File: config.mk
export PLATFORM = ihp-sg13g2
export DESIGN_NAME = pipeline_adder_n
export DESIGN_NICKNAME = d
export VERILOG_FILES = /design/src/rtl/pipeline_adder_n.sv
export SDC_FILE = /design/constraint.sdc
export NUM_CORES = 1
export LEC_CHECK = 0
export BUFFER_PORTS_ARGS = -buffer_cell sg13g2_buf_2
export CAP_MARGIN = 20
export CORE_UTILIZATION = 46
export DETAILED_ROUTE_END_ITERATION = 7
export HOLD_SLACK_MARGIN = 0.15
export PLACE_DENSITY = 0.74
export SLEW_MARGIN = 20
export SYNTH_ARGS = -nofsm -noshare
export SYNTH_HDL_FRONTEND = slang
export SYNTH_SLANG_ARGS = --single-unit
File: constraint.sdc
create_clock -name enable -period 1 [get_ports enable]
set_input_delay 0.1 -clock enable [delete_from_list [all_inputs] [get_ports enable]]
set_output_delay 0.1 -clock enable [all_outputs]
set_load 0.02 [all_outputs]
File: src/rtl/pipeline_adder_n.sv
// Pipelined carry-chain adder/subtractor: WIDTH bits split into STAGES chunks, skewed in, deskewed out.
// Optional signed-overflow output enabled by defining PIPE_ADDER_OVF_EN.
module pipeline_adder_n #(
    parameter int WIDTH  = 8,
    parameter int STAGES = 2
) (
    input  logic             enable,
    input  logic             rst,
    input  logic             in_valid,
    output logic             in_ready,
    input  logic [WIDTH-1:0] a,
    input  logic [WIDTH-1:0] b,
    input  logic             cin,
    input  logic             sub,
    output logic             out_valid,
    input  logic             out_ready,
    output logic [WIDTH-1:0] sum,
    output logic             cout
`ifdef PIPE_ADDER_OVF_EN
    ,
    output logic             ovf
`endif
);
    localparam int CHUNK = WIDTH / STAGES;

    logic [WIDTH-1:0] b_eff;
    logic             c0;
    logic             stall;

    assign b_eff     = sub ? ~b : b;
    assign c0        = cin ^ sub;
    assign out_valid = g_st[STAGES-1].v_q;
    assign stall     = out_valid & ~out_ready;
    assign in_ready  = ~stall;

    // Stage s owns operand chunks j > s (skew) and result chunks j <= s (deskew).
    for (genvar s = 0; s < STAGES; s++) begin : g_st
        logic             v_q, c_q, v_in, c_in, load;
        logic [CHUNK-1:0] op_a, op_b;
        logic [CHUNK:0]   add;

        if (s == 0) begin : g_head
            assign v_in = in_valid;
            assign c_in = c0;
            assign op_a = a[CHUNK-1:0];
            assign op_b = b_eff[CHUNK-1:0];
        end else begin : g_head
            assign v_in = g_st[s-1].v_q;
            assign c_in = g_st[s-1].c_q;
            assign op_a = g_st[s-1].g_ch[s].g_skew.a_q;
            assign op_b = g_st[s-1].g_ch[s].g_skew.b_q;
        end

        // Data registers only load real transactions so outputs hold across bubbles.
        assign load = ~stall & v_in;
        assign add  = {1'b0, op_a} + {1'b0, op_b} + {{CHUNK{1'b0}}, c_in};

        always_ff @(posedge enable) begin
            if (rst) begin
                v_q <= 1'b0;
                c_q <= 1'b0;
            end else begin
                if (!stall) v_q <= v_in;
                if (load)   c_q <= add[CHUNK];
            end
        end

        for (genvar j = 0; j < STAGES; j++) begin : g_ch
            if (j > s) begin : g_skew
                logic [CHUNK-1:0] a_q, b_q, a_d, b_d;
                if (s == 0) begin : g_src
                    assign a_d = a[j*CHUNK +: CHUNK];
                    assign b_d = b_eff[j*CHUNK +: CHUNK];
                end else begin : g_src
                    assign a_d = g_st[s-1].g_ch[j].g_skew.a_q;
                    assign b_d = g_st[s-1].g_ch[j].g_skew.b_q;
                end
                always_ff @(posedge enable) begin
                    if (rst) begin
                        a_q <= '0;
                        b_q <= '0;
                    end else if (load) begin
                        a_q <= a_d;
                        b_q <= b_d;
                    end
                end
            end else begin : g_res
                logic [CHUNK-1:0] r_q, r_d;
                if (j == s) begin : g_src
                    assign r_d = add[CHUNK-1:0];
                end else begin : g_src
                    assign r_d = g_st[s-1].g_ch[j].g_res.r_q;
                end
                always_ff @(posedge enable) begin
                    if (rst)       r_q <= '0;
                    else if (load) r_q <= r_d;
                end
            end
        end

`ifdef PIPE_ADDER_OVF_EN
        if (s == STAGES-1) begin : g_ovf
            logic ovf_q, msb_cin;
            assign msb_cin = op_a[CHUNK-1] ^ op_b[CHUNK-1] ^ add[CHUNK-1];
            always_ff @(posedge enable) begin
                if (rst)       ovf_q <= 1'b0;
                else if (load) ovf_q <= msb_cin ^ add[CHUNK];
            end
        end
`endif
    end

    for (genvar j = 0; j < STAGES; j++) begin : g_out
        assign sum[j*CHUNK +: CHUNK] = g_st[STAGES-1].g_ch[j].g_res.r_q;
    end
    assign cout = g_st[STAGES-1].c_q;

`ifdef PIPE_ADDER_OVF_EN
    assign ovf = g_st[STAGES-1].g_ovf.ovf_q;
`endif

endmodule

==> results of run 1 <==
[per-stage QoR]
step | setup TNS (ns) | setup WS, ns | util | power [uW]
3_5_place_dp | -0.0114 | -0.00559 | 0.586 | 1710
2_1_floorplan | -0.0347 | -0.0118 | - | 1610
6_report | -0.0647 | -0.0360 | 0.632 | 2100
4_1_cts | 0 | 0.00336 | 0.619 | 2100
5_1_grt | -0.179 | -0.0796 | 0.632 | 2200
3_3_place_gp | 0 | 0.00452 | 0.586 | 1700
[sequential cells by signal (all words and copies together), names as in the netlist]
signal	count
g_st.v_q	1
g_st.c_q	1
g_st.g_ch.g_skew.a_q	4
g_st.g_ch.g_res.r_q	12
g_st.g_ch.g_skew.b_q	4
cout	1
out_valid	1
[worst reg2reg max path, stage by stage (launching register included)]
cell,delay [ns]
dfrbpq_2,0.20
o21ai_1,0.12
a21o_1,0.18
nand2_2,0.06
a21o_1,0.16
and3_1,0.11
nor3_2,0.09
[final timing paths]
kind / start / end
setup / recovery: g_st[0].g_ch[1].g_skew.a_q[0]$_SDFFE_PP0P_ / g_st[1].g_ch[1].g_res.r_q[3]$_SDFFE_PP0P_
setup reg to reg: g_st[0].g_ch[1].g_skew.a_q[0]$_SDFFE_PP0P_ / g_st[1].g_ch[1].g_res.r_q[3]$_SDFFE_PP0P_
hold / removal: b[4] / g_st[0].g_ch[1].g_skew.b_q[0]$_SDFFE_PP0P_
hold reg to reg: g_st[1].g_ch[1].g_res.r_q[0]$_SDFFE_PP0P_ / g_st[1].g_ch[1].g_res.r_q[0]$_SDFFE_PP0P_
[layout by cell type, fill, tap and decap left out, types with 3 or more instances in the layout]
cell type,instances
buf_2,36
dfrbpq_1,22
tiehi,24
nand2_1,28
and2_1,4
xor2_1,3
inv_1,4
buf_1,21
buf_4,5
nand3_1,4
o21ai_1,15
nand2b_1,4
a21oi_1,24
a21o_1,4
dlygate4sd3_1,5
nand2_2,3
or2_1,3
xnor2_1,17
nor2_1,18
a221oi_1,3
[layout make-up]
cell class / count / area share
inverters: 4 / 0.00640
flip-flops and latches: 24 / 0.347
clock buffers: 5 / 0.0213
multi-input cells: 142 / 0.409
tie cells: 24 / 0.0512
repair buffers: 62 / 0.165
[what timing repair did]
item                                    4_1_cts  5_1_grt
resized for setup                             3        9
pin swaps                                     2        7
setup buffers                                 2        5
endpoints found under the setup margin        2        4
hold endpoints to repair                      7        0
hold buffers                                  5        0
[power groups by stage]
stage / combinational [uW] / clock, uW / sequential, uW
global route: 357 / 438 / 1400
floorplan: 186 / 0 / 1420
CTS: 306 / 398 / 1400
finish: 318 / 387 / 1400
global placement: 287 / 0 / 1410
detailed placement: 291 / 0 / 1420
[cell usage after synthesis]
cell type,count,area [um^2]
a221oi_1,3,43.5
buf_1,4,29.0
nand3_1,4,36.3
nor2_1,18,131
tiehi,1,7.26
and2_1,5,45.4
or2_1,3,27.2
nor3_1,3,27.2
inv_1,4,21.8
xor2_1,3,43.5
or3_1,1,12.7
xnor2_1,17,247
a21o_1,4,50.8
nand2b_1,4,36.3
nand2_1,31,225
buf_2,2,18.1
nand3b_1,2,25.4
buf_4,1,14.5
a21oi_1,26,236
dfrbpq_1,24,1180
nor2b_1,2,18.1
and3_1,1,12.7
o21ai_1,15,136
[kinds of logic after synthesis]
logic type | synth area share
xor gates and xnor gates | 0.111
and+or+nand+nor | 0.228
AOI/OAI and AO/OA | 0.178
buffers and inverters | 0.0319
DFF | 0.449
other | 0.00277
[layer usage]
layer   share of wire  track usage  wire length (um)
Metal2           0.57        0.157              2720
Metal3           0.42       0.0852              1980
Metal4          0.014            0                65
Metal5              0            0                 0
==> impl_metrics.json, run 1 <==
{
  "outcome": "finished with violations",
  "violations": "setup timing",
  "fin_cells": 261,
  "ios": 33,
  "critPathBufInv": 0,
  "hold_depth": 5,
  "cts_tree": "done",
  "path_cells": "o21ai_1 -> a21o_1 -> nand2_2 -> a21o_1 -> and3_1 -> nor3_2",
  "ys.warnings.count": 1,
  "required_ns": 1.06,
  "die_area_um2": 12200,
  "drv_fanout": 0,
  "power.leakage_uw": 0.139,
  "dpl.cell_count": 244,
  "fin_skew_ns": 0.00354,
  "die_x_um": 110,
  "drt-initial-drc-count": 77,
  "rrSetupSlack_ns": -0.04,
  "ys_ff_latch": 24,
  "cp-start-kind": "flop",
  "r2r_cells": 6,
  "slowest_stage": "dfrbpq_2",
  "layout-drive-gt1-share": 0.195,
  "clock_latency_ns": 0.19,
  "cp.depth": 6,
  "grt_pass1_wl_um": 7850,
  "netlist_area_um2": 2620,
  "cts_inserted_buffers": 5,
  "num_tap_cells": 0,
  "rsz0062_at_grt": "true",
  "wirelength_um": 4770,
  "syn_avg_cell_area_um2": 14.7,
  "crit_family": "compound AO/OA/AOI/OAI gates",
  "swShare": 0.189,
  "cts_sinks": 24,
  "slowest_delay_ns": 0.20,
  "grt_pass1_vias": 1329,
  "p_comb_frac": 0.151,
  "fin_nets": 285,
  "grt_antenna_before_repair": 0,
  "pwr-share-seq": 0.665,
  "drv_cap": 0,
  "min_period_ns": 1.04,
  "track_usage": 0.0581,
  "vias": 1327,
  "htreeDepth": 2,
  "synthCells": 178,
  "wl_per_cell_um": 18.3,
  "area_growth_pct": 29.8,
  "fin_area_um2": 3400,
  "slew_violations": 0,
  "min_path_type": "in -> reg",
  "cp-end-kind": "flop",
  "tightestPinTransition_ns": 0.268,
  "crit_top_cell": "a21o_1",
  "core_um2": 5380,
  "cts_buffer_depth": 2,
  "clk_pin_slew_ns": 0.05,
  "fin_ws_ns": -0.0360,
  "fmax_mhz": 965,
  "grt_start_max_net_pins": 9,
  "post_dp_cell_area_um2": 3150,
  "p_sw_uw": 397,
  "arrival_ns": 1.10,
  "multi_input_area_um2": 1390,
  "power.share.clock": 0.184,
  "synth_cell_types": 23,
  "start_util": 0.487,
  "num_rows": 19,
  "hold_ws_ns": 0.166,
  "viasPerCell": 5.08,
  "critPathKind": "reg -> reg",
  "hold_viol": 0,
  "first_pass_iters": 4,
  "dp_hpwl_um": 3680,
  "setup_viol": 2,
  "fin_crit_sh": 1.04,
  "n_fill_cell": 292,
  "yosysSeqAreaShare": 0.449,
  "crit_path_max_fanout": 4,
  "seqCellArea_um2": 1180,
  "vdd_ir_drop_max_uv": 7590,
  "root_buffer": "buf_4",
  "num_antenna_cells": 0,
  "die-height_um": 110,
  "io_buffers": 32,
  "slew_headroom": 0.893,
  "internal_power_uw": 1710,
  "grt-ovfl-total": 0,
  "pwr_density_cell_nw_per_um2": 619,
  "drc_errors": 0,
  "ant_nets": 0,
  "routabilityCongestion": 0.521
}
No activity file was read; power rests on OpenSTA's default activity.
==> run 2: changes to the inputs <==
--- a/config.mk
+++ b/config.mk
@@ -7,10 +7,12 @@
 export LEC_CHECK = 0
 export BUFFER_PORTS_ARGS = -buffer_cell sg13g2_buf_2
 export CAP_MARGIN = 20
-export CORE_UTILIZATION = 46
+export CELL_PAD_IN_SITES_DETAIL_PLACEMENT = 1
+export CELL_PAD_IN_SITES_GLOBAL_PLACEMENT = 2
+export CORE_UTILIZATION = 31
 export DETAILED_ROUTE_END_ITERATION = 7
 export HOLD_SLACK_MARGIN = 0.15
-export PLACE_DENSITY = 0.74
+export PLACE_DENSITY = 0.78
 export SLEW_MARGIN = 20
 export SYNTH_ARGS = -nofsm -noshare
 export SYNTH_HDL_FRONTEND = slang
==> impl_metrics.json, run 2 (synthesized netlist as in run 1, its figures left out) <==
{
  "required_ns": 1.06,
  "drv_fanout": 0,
  "place_ws_ns": -0.0424,
  "layout_common_cells": "buf_2 (37), nand2_1 (30), a21oi_1 (26)",
  "fin_skew_ns": 0.00480,
  "min_to": "g_st[0].g_ch[1].g_skew.b_q[3]$_SDFFE_PP0P_",
  "setup_viol": 1,
  "die_x_um": 127,
  "pwr_density_cell_nw_per_um2": 622,
  "fmax_mhz": 999,
  "largest_register_ffs": 12,
  "ios": 33,
  "grt_pass1_vias": 1468,
  "tightestPinTransition_ns": 0.243,
  "seqCellArea_um2": 1180,
  "clk_pin_slew_ns": 0.05,
  "num_rows": 23,
  "htreeDepth": 2,
  "multi_input_area_um2": 1360,
  "io_buffers": 32,
  "area_growth_pct": 30.1,
  "n_fill_cell": 605,
  "core_um2": 7930,
  "vias": 1325,
  "num_antenna_cells": 0,
  "grt_pass1_wl_um": 8700,
  "cp-start-kind": "flop",
  "hold_depth": 5,
  "slowest_stage": "dfrbpq_2",
  "r2r-start": "g_st[0].g_ch[1].g_skew.b_q[0]$_SDFFE_PP0P_",
  "cts_sinks": 24,
  "root_buffer": "buf_4",
  "drt-initial-drc-count": 40,
  "fin_crit_sh": 1.00,
  "slowest_delay_ns": 0.20,
  "first_pass_iters": 4,
  "vdd_ir_drop_max_uv": 6570,
  "power.total_uw": 2120,
  "cts_tree": "done",
  "largest-register": "g_st.g_ch.g_res.r_q",
  "crit_path_max_fanout": 3,
  "drc_errors": 0,
  "clock_latency_ns": 0.19,
  "routabilityCongestion": 0.498,
  "fin_ws_ns": -0.00109,
  "drv_cap": 0,
  "die-height_um": 127,
  "die_area_um2": 16100,
  "track_usage": 0.0481,
  "dp_hpwl_um": 4250,
  "tns_ns": -0.00109,
  "wirelength_um": 5170,
  "grt-ovfl-total": 0,
  "r2r_end": "g_st[1].g_ch[1].g_res.r_q[3]$_SDFFE_PP0P_",
  "ant_nets": 0,
  "violations": "setup timing",
  "arrival_ns": 1.06,
  "start_util": 0.330,
  "outcome": "finished with violations",
  "min_path_type": "in -> reg",
  "crit_top_cell": "a21o_1",
  "grt_antenna_before_repair": 0,
  "critPathKind": "reg -> reg",
  "slew_headroom": 0.903,
  "r2r_cells": 6,
  "min_period_ns": 1.00,
  "cts_inserted_buffers": 5,
  "power.leakage_uw": 0.271,
  "rrSetupSlack_ns": -0.001,
  "cts_buffer_depth": 2,
  "grt_start_max_net_pins": 9,
  "rsz0062_at_grt": "true",
  "hold_ws_ns": 0.153,
  "final_common_cell": "buf_2",
  "cp-end-kind": "flop",
  "layout-drive-gt1-share": 0.179,
  "fin_nets": 286,
  "num_tap_cells": 0,
  "path_cells": "o21ai_1 -> a21o_1 -> nand2_1 -> a21o_1 -> and3_1 -> nor3_1",
  "wl_per_cell_um": 19.7,
  "hp-start": "b[7]",
  "hold_viol": 0,
  "largestRegisters": "g_st.g_ch.g_res.r_q x12, g_st.g_ch.g_skew.a_q x4, g_st.g_ch.g_skew.b_q x4",
  "viasPerCell": 5.06,
  "slew_violations": 0
}
[run 2: changes by cell type in the layout (fill, tap and decap cells not counted)]
cell | before | now
buf_1 | 21 | 19
dfrbpq_2 | 2 | 1
buf_8 | 0 | 2
buf_2 | 36 | 37
a21oi_1 | 24 | 26
nand2_2 | 3 | 1
nor3_1 | 1 | 3
nor3_2 | 2 | 0
nand2_1 | 28 | 30
a21oi_2 | 2 | 0
dfrbpq_1 | 22 | 23
[run 2: worst max-delay path by stage]
stage                                                     startpoint                                         to  slack [ns]  cells after the start
after global placement                                           cin  g_st[0].g_ch[0].g_res.r_q[2]$_SDFFE_PP0P_       0.007                      8
after detailed placement                                         cin                   g_st[0].c_q$_SDFFE_PP0P_       -0.04                      8
after floorplan                               out_valid$_SDFFE_PP0N_  g_st[0].g_ch[0].g_res.r_q[2]$_SDFFE_PP0P_       -0.01                      6
after CTS                 g_st[0].g_ch[1].g_skew.b_q[0]$_SDFFE_PP0P_  g_st[1].g_ch[1].g_res.r_q[3]$_SDFFE_PP0P_     -0.0009                      7
after global routing      g_st[0].g_ch[1].g_skew.b_q[0]$_SDFFE_PP0P_                          cout$_SDFFE_PP0P_       -0.06                      6
final                     g_st[0].g_ch[1].g_skew.b_q[0]$_SDFFE_PP0P_  g_st[1].g_ch[1].g_res.r_q[3]$_SDFFE_PP0P_      -0.001                      6
[run 2: report_power, final]
group          switching [uW]  internal (uW)
logic                     169            156
clock network             207            185
registers                27.4           1370
total                     404           1710
[run 2: repair_timing]
item,in CTS,in global routing
endpoints found under the hold margin,9,0
pin swaps,3,3
cloned,0,0
endpoints found under the setup margin,3,5
setup buffers,0,1
gates resized for setup,1,2
hold buffers,5,0
[run 2: routing by layer]
metal   global-route usage  vias to the layer above  wire length (um)
Metal1                   -                      758                 -
Metal2               0.113                      563              2750
Metal3              0.0824                        4              2400
Metal4                   0                        0                23
Metal5                   0                        -                 0
[run 2: worst max-delay path: cells and delay by family, from the launching register on]
kind / cells / cell delay [ns]
and+or+nand+nor: 3 / 0.25
AOI/OAI and AO/OA: 3 / 0.41
DFF: 1 / 0.20
[run 2: per-stage QoR]
stage                util  instances  area, um^2
floorplan               -        201        2810
global route        0.430        262        3410
CTS                 0.428        261        3390
global placement    0.408        251        3240
detailed placement  0.408        251        3240
finish              0.430        262        3410
[run 2: area by class of cell]
type | instances | area share
Timing Repair Buffer | 63 | 0.177
Sequential cell | 24 | 0.346
Clock buffer | 5 | 0.0213
Multi-Input combinational cell | 142 | 0.399
Inverter | 4 | 0.00639
Tie cell | 24 | 0.0511
==> run 3: changes to the inputs <==
--- a/config.mk
+++ b/config.mk
@@ -9,6 +9,7 @@
 export CAP_MARGIN = 20
 export CELL_PAD_IN_SITES_DETAIL_PLACEMENT = 1
 export CELL_PAD_IN_SITES_GLOBAL_PLACEMENT = 2
+export CORE_MARGIN = 24
 export CORE_UTILIZATION = 31
 export DETAILED_ROUTE_END_ITERATION = 7
 export HOLD_SLACK_MARGIN = 0.15
==> impl_metrics.json, run 3 (synthesized netlist as in run 1, its figures left out) <==
{
  "routabilityCongestion": 0.492,
  "cts_buffer_depth": 2,
  "grt_start_max_net_pins": 9,
  "first_pass_iters": 4,
  "io_buffers": 32,
  "rsz0062_at_grt": "true",
  "grt_pass1_vias": 1471,
  "die_area_um2": 19600,
  "r2r-start": "g_st[0].g_ch[1].g_skew.b_q[0]$_SDFFE_PP0P_",
  "track_usage": 0.0425,
  "clk_pin_slew_ns": 0.05,
  "layout_common_cells": "buf_2 (34), nand2_1 (29), a21oi_1 (25)",
  "swShare": 0.195,
  "cts_inserted_buffers": 5,
  "largest-register": "g_st.g_ch.g_res.r_q",
  "dp_hpwl_um": 4580,
  "fin_cells": 261,
  "required_ns": 1.07,
  "ant_nets": 0,
  "drt-initial-drc-count": 64,
  "drv_fanout": 0,
  "grt-ovfl-total": 0,
  "r2r_cells": 6,
  "power.leakage_uw": 0.272,
  "viasPerCell": 5.10,
  "wirelength_um": 5730,
  "slew_headroom": 0.904,
  "fmax_mhz": 997,
  "fin_crit_sh": 1.00,
  "violations": "setup timing",
  "pwr-share-seq": 0.660,
  "slowest_delay_ns": 0.20,
  "layout-drive-gt1-share": 0.184,
  "fin_skew_ns": 0.00292,
  "post_dp_cell_area_um2": 3200,
  "rrSetupSlack_ns": -0.003,
  "hold_depth": 5,
  "fin_ws_ns": -0.00262,
  "largest_register_ffs": 12,
  "min_to": "g_st[0].g_ch[1].g_skew.b_q[1]$_SDFFE_PP0P_",
  "num_rows": 23,
  "tightestPinTransition_ns": 0.240,
  "slowest_stage": "dfrbpq_2",
  "largestRegisters": "g_st.g_ch.g_res.r_q x12, g_st.g_ch.g_skew.a_q x4, g_st.g_ch.g_skew.b_q x4",
  "pwr_density_cell_nw_per_um2": 624,
  "crit_family": "compound AO/OA/AOI/OAI gates",
  "htreeDepth": 2,
  "p_sw_uw": 415,
  "num_antenna_cells": 0,
  "wl_per_cell_um": 22.0,
  "dpl.cell_count": 248,
  "outcome": "finished with violations",
  "path_cells": "o21ai_1 -> a21o_1 -> nand2_2 -> a21o_1 -> o21ai_1 -> a21oi_1",
  "clock_latency_ns": 0.19,
  "hold_viol": 0,
  "min_path_type": "in -> reg",
  "drc_errors": 0,
  "crit_path_max_fanout": 3,
  "start_util": 0.329,
  "critPathKind": "reg -> reg",
  "num_tap_cells": 0,
  "area_growth_pct": 30.1,
  "setup_viol": 1,
  "power.share.clock": 0.186,
  "internal_power_uw": 1710,
  "fin_area_um2": 3410,
  "root_buffer": "buf_4",
  "final_common_cell": "buf_2",
  "cts_sinks": 24,
  "p_comb_frac": 0.154,
  "min_period_ns": 1.00,
  "vdd_ir_drop_max_uv": 3560,
  "drv_cap": 0,
  "die-height_um": 140,
  "r2r_end": "cout$_SDFFE_PP0P_",
  "core_um2": 7970,
  "slew_violations": 0,
  "vias": 1331,
  "ios": 33,
  "cp-end-kind": "flop",
  "fin_nets": 285,
  "grt_pass1_wl_um": 9300,
  "grt_antenna_before_repair": 0,
  "critPathBufInv": 0,
  "hp-start": "b[5]",
  "cts_tree": "done",
  "arrival_ns": 1.07,
  "n_fill_cell": 598,
  "cp-start-kind": "flop",
  "die_x_um": 140
}
run 3: changes by cell type in the layout (fill, tap and decap cells not counted), sizes merged:
cell / delta
buf: -1
run 3: worst min-delay path: cells and delay by family:
kind,cells,cell delay [ns]
buffers and inverters,1,0.05
AO/OA/AOI/OAI,1,0.04
AND/OR/NAND/NOR,2,0.06
XOR/XNOR,1,0.07
run 3: layout make-up:
class                   count  area, um^2  share of cell area
flip-flops and latches     24        1180               0.346
multi-input cells         142        1390               0.407
repair buffers             62         573               0.168
clock buffers               5        72.6              0.0213
inverters                   4        21.8             0.00639
tie cells                  24         174              0.0511
run 3: power groups by stage:
stage	combinational, uW	sequential (uW)	clock, uW
6_report	328	1400	396
5_1_grt	371	1410	455
4_1_cts	328	1400	409
3_5_place_dp	308	1420	0
3_3_place_gp	302	1420	0
2_1_floorplan	186	1420	0
run 3: per-stage QoR:
stage               setup WS (ns)   util  power [uW]  hold slack, ns  setup TNS (ns)
floorplan                 -0.0118      -        1610           0.206         -0.0347
global placement          -0.0106  0.401        1720           0.250         -0.0142
detailed placement        -0.0492  0.401        1730           0.253          -0.152
CTS                       0.00660  0.425        2140           0.158               0
global route              -0.0762  0.427        2230           0.153          -0.165
finish                   -0.00262  0.427        2130           0.162        -0.00262
run 3: worst max-delay path by stage:
| stage | from | to | slack [ns] | cells after the start |
|---|---|---|---|---|
| 2_1_floorplan | out_valid$_SDFFE_PP0N_ | g_st[0].g_ch[0].g_res.r_q[2]$_SDFFE_PP0P_ | -0.01 | 6 |
| 3_3_place_gp | cin | g_st[0].g_ch[0].g_res.r_q[2]$_SDFFE_PP0P_ | -0.01 | 7 |
| 3_5_place_dp | cin | g_st[0].g_ch[0].g_res.r_q[2]$_SDFFE_PP0P_ | -0.05 | 7 |
| 4_1_cts | g_st[0].g_ch[1].g_skew.a_q[0]$_SDFFE_PP0P_ | cout$_SDFFE_PP0P_ | 0.007 | 6 |
| 5_1_grt | g_st[0].g_ch[1].g_skew.b_q[0]$_SDFFE_PP0P_ | cout$_SDFFE_PP0P_ | -0.08 | 6 |
| 6_report | g_st[0].g_ch[1].g_skew.b_q[0]$_SDFFE_PP0P_ | cout$_SDFFE_PP0P_ | -0.003 | 6 |
run 3: timing repair:
item / CTS / global route
hold buffers: 5 / 0
pin swaps: 4 / 3
setup endpoints to repair: 2 / 9
setup buffers: 2 / 1
resized for setup: 6 / 2
endpoints found under the hold margin: 5 / 0
run 3: per-layer routing:
layer   up-vias  track usage  wire length (um)
Metal1      759            -                 -
Metal2      566        0.116              3290
Metal3        6       0.0602              2400
Metal4        0            0                52
Metal5        -            0                 0
